===== src/rtl/mpb_reg_responder.sv =====
// ---------------------------------------------------------------------------
// mpb_reg_responder
//   Target end of the Matrix Peripheral Bus (vld/rdy). It backs DEPTH 32-bit
//   registers that start at byte address BASE_AADDR. Every transfer, whether it
//   hits or misses, is acknowledged after WAIT_CYCLES wait states.
//
//   The bus only allows one transfer at a time. An ACK cycle is always
//   followed by at least one IDLE cycle.
//
//   A miss is an address that is out of range or not 4-byte aligned. A write
//   that misses is dropped. A read that misses returns 32'hDEAD_BEEF.
//
//   If vld is withdrawn during the wait states, the transfer is aborted with
//   no side effects.
//
// Ports
//   clk        in   1           clock
//   reset      in   1           synchronous active-high reset
//   vld        in   1           request valid
//   wr         in   1           1 = write, 0 = read (qualified by vld)
//   addr       in   ADDR_WIDTH  byte address (qualified by vld)
//   wdata      in   DATA_WIDTH  write data (qualified by vld & wr)
//   rdy        out  1           acknowledge; the transfer completes on vld & rdy
//   rdata      out  DATA_WIDTH  read data; non-zero only while rdy & ~wr
//   wr_count   out  16          saturating count of acknowledged writes
//   rd_count   out  16          saturating count of acknowledged reads
//   err_count  out  16          saturating count of acknowledged misses
//
// Configuration macro
//   MPB_RESP_STATS_EN  When defined, adds the three counter ports and their
//                      logic. When undefined, the ports do not exist.
// ---------------------------------------------------------------------------
module mpb_reg_responder #(
    parameter int                    ADDR_WIDTH  = 32,
    parameter int                    DATA_WIDTH  = 32,
    parameter int                    DEPTH       = 16,
    parameter logic [ADDR_WIDTH-1:0] BASE_ADDR   = '0,
    parameter int                    WAIT_CYCLES = 2
) (
    input  logic                  clk,
    input  logic                  reset,
    input  logic                  vld,
    input  logic                  wr,
    input  logic [ADDR_WIDTH-1:0] addr,
    input  logic [DATA_WIDTH-1:0] wdata,
    output logic                  rdy,
    output logic [DATA_WIDTH-1:0] rdata
`ifdef MPB_RESP_STATS_EN
    ,
    output logic [15:0]           wr_count,
    output logic [15:0]           rd_count,
    output logic [15:0]           err_count
`endif
);

    localparam int IDX_W = $clog2(DEPTH);

    typedef enum logic [1:0] {
        S_IDLE,
        S_WAIT,
        S_ACK
    } state_t;

    state_t                  state;
    state_t                  next_state;
    logic [3:0]              wait_cnt;
    logic [ADDR_WIDTH-1:0]   off;
    logic                    hit;
    logic [IDX_W-1:0]        idx;
    logic                    ack_xfer;
    logic [DATA_WIDTH-1:0]   regs [DEPTH];

    // Address decode. The subtraction wraps, so any address below BASE_ADDR
    // becomes a large offset and fails the range test.
    always_comb begin
        off = addr - BASE_ADDR;
        hit = (off < ADDR_WIDTH'(DEPTH * 4)) && (addr[1:0] == 2'b00);
        idx = off[IDX_W+1:2];
    end

    // NOTE: every output of a combinational block gets a default value
    // first, so no path through the case can leave it unassigned and infer
    // a latch.
    always_comb begin
        next_state = state;
        rdy        = 1'b0;
        case (state)
            S_IDLE: begin
                if (vld) begin
                    next_state = (WAIT_CYCLES == 0) ? S_ACK : S_WAIT;
                end
            end
            S_WAIT: begin
                if (!vld) begin
                    next_state = S_IDLE;           // initiator broke protocol: abort
                end else if (wait_cnt == 4'd0) begin
                    next_state = S_ACK;
                end
            end
            S_ACK: begin
                rdy        = 1'b1;
                next_state = S_IDLE;
            end
            default: next_state = S_IDLE;
        endcase
    end

    // A transfer takes effect only on the edge that ends the ACK cycle.
    assign ack_xfer = (state == S_ACK) && vld;

    // NOTE: state is updated with non-blocking assignments, so every
    // always_ff block samples the values from before the edge, no matter
    // which order the blocks are evaluated in.
    always_ff @(posedge clk) begin
        if (reset) begin
            state    <= S_IDLE;
            wait_cnt <= 4'd0;
        end else begin
            state <= next_state;
            if (state == S_IDLE && vld) begin
                wait_cnt <= 4'(WAIT_CYCLES - 1);
            end else if (state == S_WAIT && wait_cnt != 4'd0) begin
                wait_cnt <= wait_cnt - 4'd1;
            end
        end
    end

    // Read data is captured as the FSM enters ACK. It is zero in every other
    // cycle, so the initiator never sees stale data.
    always_ff @(posedge clk) begin
        if (reset) begin
            rdata <= '0;
        end else if (next_state == S_ACK && !wr) begin
            rdata <= hit ? regs[idx] : DATA_WIDTH'(32'hDEAD_BEEF);
        end else begin
            rdata <= '0;
        end
    end

    // NOTE: this register bank is reset on purpose. Reads must return zero
    // straight after reset, so it is built from resettable flops rather than
    // an uninitialised RAM.
    always_ff @(posedge clk) begin
        if (reset) begin
            for (int i = 0; i < DEPTH; i++) begin
                regs[i] <= '0;
            end
        end else if (ack_xfer && wr && hit) begin
            regs[idx] <= wdata;
        end
    end

`ifdef MPB_RESP_STATS_EN
    always_ff @(posedge clk) begin
        if (reset) begin
            wr_count  <= '0;
            rd_count  <= '0;
            err_count <= '0;
        end else if (ack_xfer) begin
            if (wr && wr_count != 16'hFFFF) begin
                wr_count <= wr_count + 16'd1;
            end
            if (!wr && rd_count != 16'hFFFF) begin
                rd_count <= rd_count + 16'd1;
            end
            if (!hit && err_count != 16'hFFFF) begin
                err_count <= err_count + 16'd1;
            end
        end
    end
`endif

endmodule


===== config.mk =====
export PLATFORM = asap7
export DESIGN_NAME = mpb_reg_responder
export DESIGN_NICKNAME = d
export VERILOG_FILES = /design/src/rtl/mpb_reg_responder.sv
export SDC_FILE = /design/constraint.sdc
export NUM_CORES = 1
export LEC_CHECK = 0
export BUFFER_PORTS_ARGS = -buffer_cell BUFx2_ASAP7_75t_R
export CAP_MARGIN = 25
export CORE_ASPECT_RATIO = 0.8
export CORE_MARGIN = 1.2
export CORE_UTILIZATION = 60
export CORNER = TC
export CTS_BUF_LIST = BUFx4_ASAP7_75t_R
export DETAILED_ROUTE_END_ITERATION = 7
export PLACE_DENSITY = 0.88
export SETUP_SLACK_MARGIN = 10.0
export SYNTH_ARGS = -nofsm -noshare
export SYNTH_HDL_FRONTEND = slang
export SYNTH_SLANG_ARGS = --single-unit

===== constraint.sdc =====
# times in ps, capacitances in fF
create_clock -name clk -period 410 [get_ports clk]
set_input_delay 102.5 -clock clk [delete_from_list [all_inputs] [get_ports clk]]
set_output_delay 102.5 -clock clk [all_outputs]
set_load 0.5 [all_outputs]

Word level (Yosys, flattened, before mapping)
Memory sizes are Yosys's and may differ from the RTL's. Cells that the tools add are included.

Register bits after elaboration: 38. Bits in writable memories: 512. Input bits: 68. Output and inout port bits: 33. Logic and storage cells: 46. Memories kept: 1.

Memories: regs (words 16, bits a word 32, read ports 1, clocked after memory_dff 0, wr ports 16, RTL line 71) `logic [DATA_WIDTH-1:0] regs [DEPTH];`.

Add/subtract/negate cells: 1. Order comparisons: 1. Equality and inequality tests: 3. Multiplexer cells: 16. Bitwise gates (word level): 2. Reductions and logical operators: 17.

Operator list (number): $mux W32 (2); $lt A32 B7 Y1 const B (1); $reduce_or A32 Y1 (1); $mux W1 (9); $logic_and A1 B1 Y1 (7); $mux W2 (3); $eq A2 B2 Y1 const B (2); $logic_not A2 Y1 (2); $logic_not A4 Y1 (1); $mux W4 (1); $pmux W2 S2 (1); $reduce_bool A4 Y1 (1); $reduce_or A2 Y1 (2); $sub A4 B1 Y4 const B (1); $reduce_or A3 Y1 (1); $eq A2 B1 Y1 const B (1); $not A1 Y1 (2); $reduce_bool A2 Y1 (1); $logic_not A1 Y1 (1).

Longest topological paths before layout
Gate-level depths: netlist (run 1).

Depth after elaboration: 9. Mapped depth: 9.

Worst setup path after synthesis (run 1)
OpenSTA, ideal clock, no wires.

Path type: input -> register. Start: input addr[29]. End: memory regs[0][10]. Data arrival time: 357.0 ps. Required time: 390.0 ps. Path slack: 32.9 ps. Stages on the path: 8. Path buffers: 3. Path through: OR4x1 OR5x1 OR3x1 BUFx3 BUFx3 NOR2x1 BUFx2 AO21x1.

RTL lines: from (decl) (RTL line 44) `input logic [ADDR_WIDTH-1:0] addr,`; to (decl) (RTL line 71).

==> flow_metrics.tcl, run 1 <==
set metrics [dict create \
    synth_comb_area_leader "compound AO/OA/AOI/OAI gates" \
    synth_compound_area_share_pct 31.06 \
    grt_usage_pct 15.93 \
    p_leak_nw 424.8 \
    drt-wirelength-per-cell_um 3.108 \
    fillers 3041 \
    violations "slew limit, setup timing" \
    layout_common_cells "AO21x1 (592), OA211x2 (554), DFFHQNx1 (550)" \
    finalHoldViolations 0 \
    coreArea_um2 663.0 \
    clk_pin_slew_ps 19 \
    yosys.cell_types.count 26 \
    port_buffers 100 \
    gp_congestion 0.5988 \
    path_class "flip-flop to flip-flop" \
    nNetsFinal 3328 \
    fin_crit_sh_pct 112.6 \
    worst_slack_ps -51.84 \
    cap_viol_max_count 0 \
    power.density_mw_per_mm2 7158 \
    synth_top_area_share_pct 39.83 \
    fmax_mhz 2165 \
    area_growth_pct 4.816 \
    clock_sinks 550 \
    io_pins 101 \
    postSynthCellCount 3300 \
    cts_buffers 91 \
    drt_iter0_markers 1200 \
    cts_setup_buffers 0 \
    die-area_um2 802.0 \
    rr_worst_depth 6 \
    cts_tree "built" \
    final_layout_size_suffix_gt1_share_pct 31.92 \
    synthFlopType "DFFHQNx1" \
    final_common_cell "AO21x1" \
    synth-simple-area-share_pct 17.38 \
    p_total_w 0.003021 \
    wl_m2_um 3032 \
    drt-total-wl_um 11010 \
    min_path_type "primary input to flip-flop" \
    die_h_um 25.57 \
    setup_viol 71 \
    status "finished with violations" \
    wl_m3_um 5081 \
    gr-total-overflow 0 \
    avgSynthCellArea_um2 0.1220 \
    cp-start-kind "flip-flop" \
    vias 32934 \
    num_rows 85 \
    via_per_inst 9.296 \
    synth_fa_ha_area_share_pct 0 \
    ys_ff_latch 550 \
    clock_path_buffers 3 \
    arrival_ps 556 \
    ctsHoldBuffers 0 \
    dp_hpwl_um 6675 \
    fin_skew_ps 9.452 \
    drc_errors 0 \
    initial_core_util_pct 60.73 \
    synth_area_leaders "DFFHQNx1 (40%), OA211x2 (16%), AO21x1 (13%)" \
    crit_path_end_kind "flip-flop" \
    grt_pass1_vias 29190 \
    grt_first_pass_wirelength_um 16260 \
    syn_nets 3368 \
    diodes 0 \
    worstMarginPinSlew_ps 438.4 \
    wl_m4_um 2324 \
    grt_max_degree 168 \
    fin_tns_setup_ps -2639 \
    max-slew-margin-rel_pct -36.99 \
    min_period_ps 461.8 \
    hold-path-cell-count 3 \
    die_x_um 31.36 \
    async_reset_ff_share_pct 0 \
    cts_max_level 3 \
    synth-xor-area-share_pct 0.03983 \
    cp.required_ps 504 \
    peakVddDrop_mv 2.725 \
    synth_top_cell_by_area "DFFHQNx1" \
    critPathMaxFanout 160 \
    post_cts_resized 0 \
    syn_area_um2 402.7 \
    detail-route-antenna-nets 0 \
    ys_warn_count 1 \
    cts_root_buf "BUFx4" \
    drv_slew 70 \
    drt_pre_antenna_iters 5 \
    seq_area_frac_synth_pct 39.83 \
    clkLatencyLatePin_ps 113 \
    rsz0062_at_grt "no" \
]
[synthesized netlist by cell type (all sizes together) (15+ instances only)]
cell type	instances
AO21	592
OA211	554
DFFHQN	550
INV	427
BUF	376
NAND2	222
NOR2	191
AND5	161
AND2	45
OR3	34
AND4	33
OA21	32
OR5	18
AOI22	16
OA33	16
OR4	15
[routing by layer]
layer | global-route usage (%) | part of all wire [%] | up-vias
M3 | 31.24 | 46 | 3920
M4 | 6.667 | 21 | 482
M2 | 34.99 | 28 | 16920
M6 | 0 | 0.11 | 0
M1 | - | - | 11600
M7 | 0 | 0 | -
M5 | 5.092 | 5.1 | 12
[cells by family (layout without fill, tap and decap cells)]
group                  after synthesis  after routing
AO/OA/AOI/OAI                     1215           1215
buffers and inverters              803            833
flip-flops                         550            550
AND/OR/NAND/NOR                    731            731
XOR/XNOR                             1              1
[registers in the layout, summed over array words and instances (netlist names)]
name      flops
regs        512
wait_cnt      4
state         2
rdata        32
[where the power goes]
group	internal [W]	switching (W)	total (W)
Combinational	0.0000823	0.000154	0.000236
Clock	0.000605	0.000592	0.00120
Sequential	0.00159	0.00000130	0.00159
[critical path, cell delays in order (launching register included)]
cell and delay, ps:
DFFHQNx1 72, INVx1 36, AND2x2 28, AND3x1 34, BUFx24 36, AND5x1 81
AO21x1 19
[worst paths after layout]
path / slack [ps] / start / to
max: -52 / state[1] / regs[5][30]
min: 18 / reset / wait_cnt[0]
max reg2reg: -52 / state[1] / regs[5][30]
min reg2reg: 64 / wait_cnt[3] / wait_cnt[3]
[layout make-up]
cell class | count | area (um2) | area share, %
Clock buffer | 137 | 13.98 | 3.313
Inverter | 427 | 18.76 | 4.446
Timing Repair Buffer | 243 | 25.98 | 6.156
Clock inverter | 26 | 1.516 | 0.3593
Multi-Input combinational cell | 1947 | 195.2 | 46.26
Tap cell | 213 | 6.211 | 1.472
Sequential cell | 550 | 160.4 | 38.00
[through the flow]
step | worst slack [ps] | hold WS (ps) | area (um2) | util, % | instances
after global routing | 19.86 | 8.923 | 422.1 | 63.66 | 3543
after floorplan | 32.93 | 58.21 | 402.7 | - | 3300
after CTS | 34.44 | 12.89 | 420.8 | 63.46 | 3540
after global placement | -2.412 | 61.45 | 405.3 | 61.12 | 3377
after detailed placement | -0.9794 | 61.92 | 405.3 | 61.12 | 3377
final | -51.84 | 18.30 | 422.1 | 63.66 | 3543
Power figures use the tool's default switching activity.
==> run 2: changes to the inputs <==
--- a/config.mk
+++ b/config.mk
@@ -7,13 +7,15 @@
 export LEC_CHECK = 0
 export BUFFER_PORTS_ARGS = -buffer_cell BUFx2_ASAP7_75t_R
 export CAP_MARGIN = 25
+export CELL_PAD_IN_SITES_DETAIL_PLACEMENT = 0
+export CELL_PAD_IN_SITES_GLOBAL_PLACEMENT = 1
 export CORE_ASPECT_RATIO = 0.8
 export CORE_MARGIN = 1.2
-export CORE_UTILIZATION = 60
+export CORE_UTILIZATION = 51
 export CORNER = TC
 export CTS_BUF_LIST = BUFx4_ASAP7_75t_R
 export DETAILED_ROUTE_END_ITERATION = 7
-export PLACE_DENSITY = 0.88
+export PLACE_DENSITY = 0.92
 export SETUP_SLACK_MARGIN = 10.0
 export SYNTH_ARGS = -nofsm -noshare
 export SYNTH_HDL_FRONTEND = slang
==> run 2 against run 1 <==
Net effect: worst hold slack better by 0.90 ps; non-clock buffer count is 17 higher; sequential power about the same; wire length is 2.1% higher; total power is 1.2% lower; the flow now finishes without violations; critical endpoint is now regs[14][23]; first-iteration DRC count fell by 12%; register-to-register slack improved by 92 ps; count of clock-buffer cells in the layout shrank 4; highest routed layer unchanged; via count down 0.25%; combinational power about the same; maximum frequency rose by 25%; global-route usage fell by 2.0 points.
==> flow_metrics.tcl, run 2 (synthesized netlist as in run 1, its figures left out) <==
set metrics [dict create \
    detail-route-antenna-nets 0 \
    peakVddDrop_mv 2.614 \
    power.density_mw_per_mm2 7069 \
    drt_pre_antenna_iters 4 \
    nNetsFinal 3346 \
    min_period_ps 370.0 \
    grt_usage_pct 13.97 \
    utilization_pct 54.27 \
    clkLatencyLatePin_ps 112 \
    cts_setup_buffers 0 \
    reg_top3 "regs x512, rdata x32, wait_cnt x4" \
    grt_first_pass_wirelength_um 16550 \
    drt-wirelength-per-cell_um 3.153 \
    layout_common_cells "AO21x1 (592), OA211x2 (554), DFFHQNx1 (550)" \
    status "completed" \
    critPathMaxFanout 22 \
    fin_crit_sh_pct 90.24 \
    cp.required_ps 510 \
    min_path_type "primary input to flip-flop" \
    cp-start-kind "flip-flop" \
    coreArea_um2 778.0 \
    cts_root_buf "BUFx4" \
    clock_sinks 550 \
    clock_path_buffers 3 \
    crit_buf_inv 2 \
    cts_tree "built" \
    slowest_delay_ps 72 \
    drc_errors 0 \
    max-slew-margin-rel_pct 2.109 \
    ctsHoldBuffers 0 \
    gp_congestion 0.5969 \
    die_x_um 33.82 \
    via_per_inst 9.215 \
    die_h_um 27.53 \
    largest_reg_flops 512 \
    fin_tns_setup_ps 0 \
    clk_pin_slew_ps 17 \
    crit_slowest_cell "OR4x1" \
    final_common_cell "AO21x1" \
    worstMarginPinSlew_ps 313.3 \
    io_pins 101 \
    vias 32852 \
    fillers 3921 \
    grt_pass1_vias 28785 \
    fmax_mhz 2703 \
    gr-total-overflow 0 \
    diodes 0 \
    critPathTopFamily "simple AND/OR/NAND/NOR gates" \
    arrival_ps 470 \
    dp_hpwl_um 6941 \
    cts_max_level 3 \
    p_total_w 0.002985 \
    initial_core_util_pct 51.76 \
    max_flop_register "regs" \
    cpMostUsedCell "BUFx3" \
    post_cts_resized 0 \
    setup_viol 0 \
    drt-total-wl_um 11240 \
    rsz0062_at_grt "no" \
    cts_buffers 92 \
    grt_max_degree 125 \
    drt_iter0_markers 1060 \
    area_growth_pct 4.852 \
    fin_skew_ps 9.186 \
    cap_viol_max_count 0 \
    drv_slew 0 \
    finalHoldViolations 0 \
    num_rows 92 \
    die-area_um2 931.0 \
    p_leak_nw 425.0 \
    path_class "flip-flop to flip-flop" \
    crit_chain "NAND2x1, OR4x1, BUFx3, OR3x1, BUFx3, OA211x2, AO21x1" \
    port_buffers 100 \
    crit_path_end_kind "flip-flop" \
    final_layout_size_suffix_gt1_share_pct 32.00 \
]
run 2: cell count changes in the layout (fill, tap and decap cells not counted):
cell	change
BUFx24	-5
BUFx4	-4
INVx2	-9
BUFx3	+8
BUFx6f	+14
run 2: worst paths after layout:
path,start,to,slack (ps),cells past startpoint
max,state[0],regs[14][23],40,7
min,reset,wait_cnt[0],19,3
max reg2reg,state[0],regs[14][23],40,7
min reg2reg,wait_cnt[3],wait_cnt[3],65,2
run 2: area by class of cell:
cell class	instances	area, um2	area share, %
multi-input cells	1947	195.2	46.24
flip-flops and latches	550	160.4	37.99
clock inverters	17	0.9914	0.2348
inverters	427	18.76	4.444
repair buffers	260	26.54	6.285
clock buffers	133	13.57	3.215
well taps	231	6.736	1.595
run 2: tightest hold or removal path, cell delays in order:
cell and delay (ps):
BUFx6f 15, AO221x1 18, INVx1 7
run 2: per-stage QoR:
stage | setup slack [ps] | hold WS (ps) | cells | area, um2
floorplan | 32.93 | 58.21 | 3300 | 402.7
global placement | -16.65 | 60.34 | 3415 | 407.6
detailed placement | -16.30 | 63.78 | 3415 | 407.6
CTS | 35.15 | 13.75 | 3565 | 422.2
global route | 22.54 | 9.583 | 3565 | 422.2
finish | 40.02 | 19.20 | 3565 | 422.2
run 2: report_power, final:
part | internal, W | switching (W) | total [W]
sequential | 0.00159 | 0.00000148 | 0.00159
combinational | 0.0000802 | 0.000154 | 0.000234
clock | 0.000583 | 0.000578 | 0.00116
total | 0.00225 | 0.000733 | 0.00298
run 2: per-layer routing:
| layer | vias to the layer above | GRT usage, % | wire length [um] |
|---|---|---|---|
| M7 | - | 0 | 0 |
| M6 | 0 | 0 | 7 |
| M5 | 8 | 3.291 | 386 |
| M4 | 292 | 3.747 | 1865 |
| M3 | 3170 | 27.72 | 5338 |
| M2 | 17760 | 33.40 | 3644 |
| M1 | 11622 | - | - |
==> run 3: changes to the inputs <==
--- a/config.mk
+++ b/config.mk
@@ -15,7 +15,7 @@
 export CORNER = TC
 export CTS_BUF_LIST = BUFx4_ASAP7_75t_R
 export DETAILED_ROUTE_END_ITERATION = 7
-export PLACE_DENSITY = 0.92
+export PLACE_DENSITY = 0.87
 export SETUP_SLACK_MARGIN = 10.0
 export SYNTH_ARGS = -nofsm -noshare
 export SYNTH_HDL_FRONTEND = slang
==> run 3 against run 2 <==
Net effect: worst hold slack improved by 9.4 ps; largest cell class unchanged; the run now ends with slew limit unresolved; critical path depth decreased by 1; core utilization about the same; count of clock-buffer cells in the layout increased by 2; flip-flop and latch count unchanged; sequential power about the same; clock skew increased by 1.3 ps; first-iteration DRC count decreased by 10%; largest power group unchanged; cell area about the same; non-clock buffer count decreased by 4; critical endpoint is now regs[8][10].
==> flow_metrics.tcl, run 3 (synthesized netlist as in run 1, its figures left out) <==
set metrics [dict create \
    status "finished with violations" \
    violations "slew limit" \
    grt_max_degree 129 \
    dp_hpwl_um 6910 \
    cts_root_buf "BUFx4" \
    reg2reg_slack_ps 35 \
    die_x_um 33.82 \
    placed_area_um2 407.2 \
    final_layout_size_suffix_gt1_share_pct 32.09 \
    power_frac_comb_pct 7.8 \
    cts_buffers 91 \
    fmax_mhz 2664 \
    clock_path_buffers 3 \
    drt_iter0_markers 954 \
    p_leak_nw 424.2 \
    nNetsFinal 3341 \
    rsz0062_at_grt "no" \
    switchingPower_w 0.0007542 \
    drv_slew 19 \
    hold_start "reset" \
    clkPwrFrac_pct 39.6 \
    cp-start-kind "flip-flop" \
    utilization_pct 54.28 \
    path_class "flip-flop to flip-flop" \
    cap_viol_max_count 0 \
    area_growth_pct 4.877 \
    drc_errors 0 \
    gr-total-overflow 0 \
    min_path_type "primary input to flip-flop" \
    cts_setup_buffers 0 \
    grt_first_pass_wirelength_um 16550 \
    whs_ps 28.59 \
    largest_reg_flops 512 \
    drt_pre_antenna_iters 4 \
    fin_crit_sh_pct 91.57 \
    die_h_um 27.53 \
    grt_usage_pct 14.03 \
    die-area_um2 931.0 \
    r2r_end "regs[8][10]" \
    whs_endpoint "wait_cnt[0]" \
    p_int_w 0.002262 \
    diodes 0 \
    hold-path-cell-count 3 \
    coreArea_um2 778.0 \
    power.density_mw_per_mm2 7142 \
    fin_skew_ps 10.50 \
    cts_max_level 3 \
    initial_core_util_pct 51.76 \
    gp_congestion 0.5954 \
    finalHoldViolations 0 \
    setup_viol 0 \
    drt-wirelength-per-cell_um 3.166 \
    post_cts_resized 0 \
    swShare_pct 25.00 \
    cts_tree "built" \
    cp.required_ps 512 \
    drt-total-wl_um 11300 \
    port_buffers 100 \
    min_period_ps 375.4 \
    finish.instance_area_um2 422.3 \
    arrival_ps 478 \
    worstMarginPinSlew_ps 335.1 \
    crit_path_end_kind "flip-flop" \
    critPathMaxFanout 23 \
    clock_sinks 550 \
    grt_pass1_vias 28436 \
    detail-route-antenna-nets 0 \
    max_flop_register "regs" \
    clk_pin_slew_ps 18 \
    r2r-start "state[0]" \
    peakVddDrop_mv 2.570 \
    vias 32716 \
    ctsHoldBuffers 0 \
    io_pins 101 \
    clkLatencyLatePin_ps 115 \
    max-slew-margin-rel_pct -4.720 \
    power_frac_seq_pct 52.7 \
    num_rows 92 \
    fin_cells 3569 \
    reg_top3 "regs x512, rdata x32, wait_cnt x4" \
    dp_cells 3411 \
    final_common_cell "AO21x1" \
    via_per_inst 9.167 \
    rr_worst_depth 6 \
    layout_common_cells "AO21x1 (592), OA211x2 (554), DFFHQNx1 (550)" \
]
-- run 3: cell types whose count changed in the layout (fill, tap and decap cells not counted), sizes merged --
| cell | previous run | this run |
|---|---|---|
| INV | 444 | 450 |
| BUF | 393 | 391 |
-- run 3: power groups by stage --
stage / Sequential (W) / Combinational, W / Clock (W)
floorplan: 0.00165 / 0.000181 / 0
global placement: 0.00165 / 0.000229 / 0
detailed placement: 0.00165 / 0.000230 / 0
CTS: 0.00159 / 0.000231 / 0.00118
global route: 0.00159 / 0.000242 / 0.00124
finish: 0.00159 / 0.000235 / 0.00119
-- run 3: cell type report --
| cell class | count | area [um2] |
|---|---|---|
| clock buffer | 135 | 13.78 |
| tap | 231 | 6.736 |
| clock inverter | 23 | 1.356 |
| inverter | 427 | 18.76 |
| multi-input combinational | 1947 | 195.2 |
| timing repair buffer | 256 | 26.07 |
| sequential | 550 | 160.4 |
| fill | 3936 | 355.7 |
-- run 3: routing by layer --
metal / track usage [%] / wire length, um / vias to the layer above
M7: 0 / 0 / -
M6: 0 / 1 / 0
M5: 3.619 / 447 / 4
M4: 4.200 / 1751 / 329
M3: 27.36 / 5241 / 3133
M2: 33.46 / 3858 / 17629
M1: - / - / 11621
-- run 3: per-stage QoR --
step	power, W	setup TNS [ps]	setup slack [ps]
2_1_floorplan	0.001830	0	32.93
3_3_place_gp	0.001878	-29.50	-1.281
3_5_place_dp	0.001880	-77.50	-3.111
4_1_cts	0.003003	0	31.28
5_1_grt	0.003070	0	19.44
6_report	0.003016	0	34.56
-- run 3: critical path: stages (launching register included) --
cell and delay [ps]:
DFFHQNx1 65, NAND2x1 21, OR4x1 77, OR4x1 61, BUFx3 46, OA211x2 49
AO21x1 25
-- run 3: how the worst max path moves through the flow --
stage	start	end	slack [ps]	depth (start not counted)
after floorplan	addr[29]	regs[0][10]	33	8
after global placement	addr[29]	regs[5][10]	-1	8
after detailed placement	addr[29]	regs[5][28]	-3	8
after CTS	state[1]	rdy	31	3
after global routing	state[1]	rdy	19	3
final	state[0]	regs[8][10]	35	6
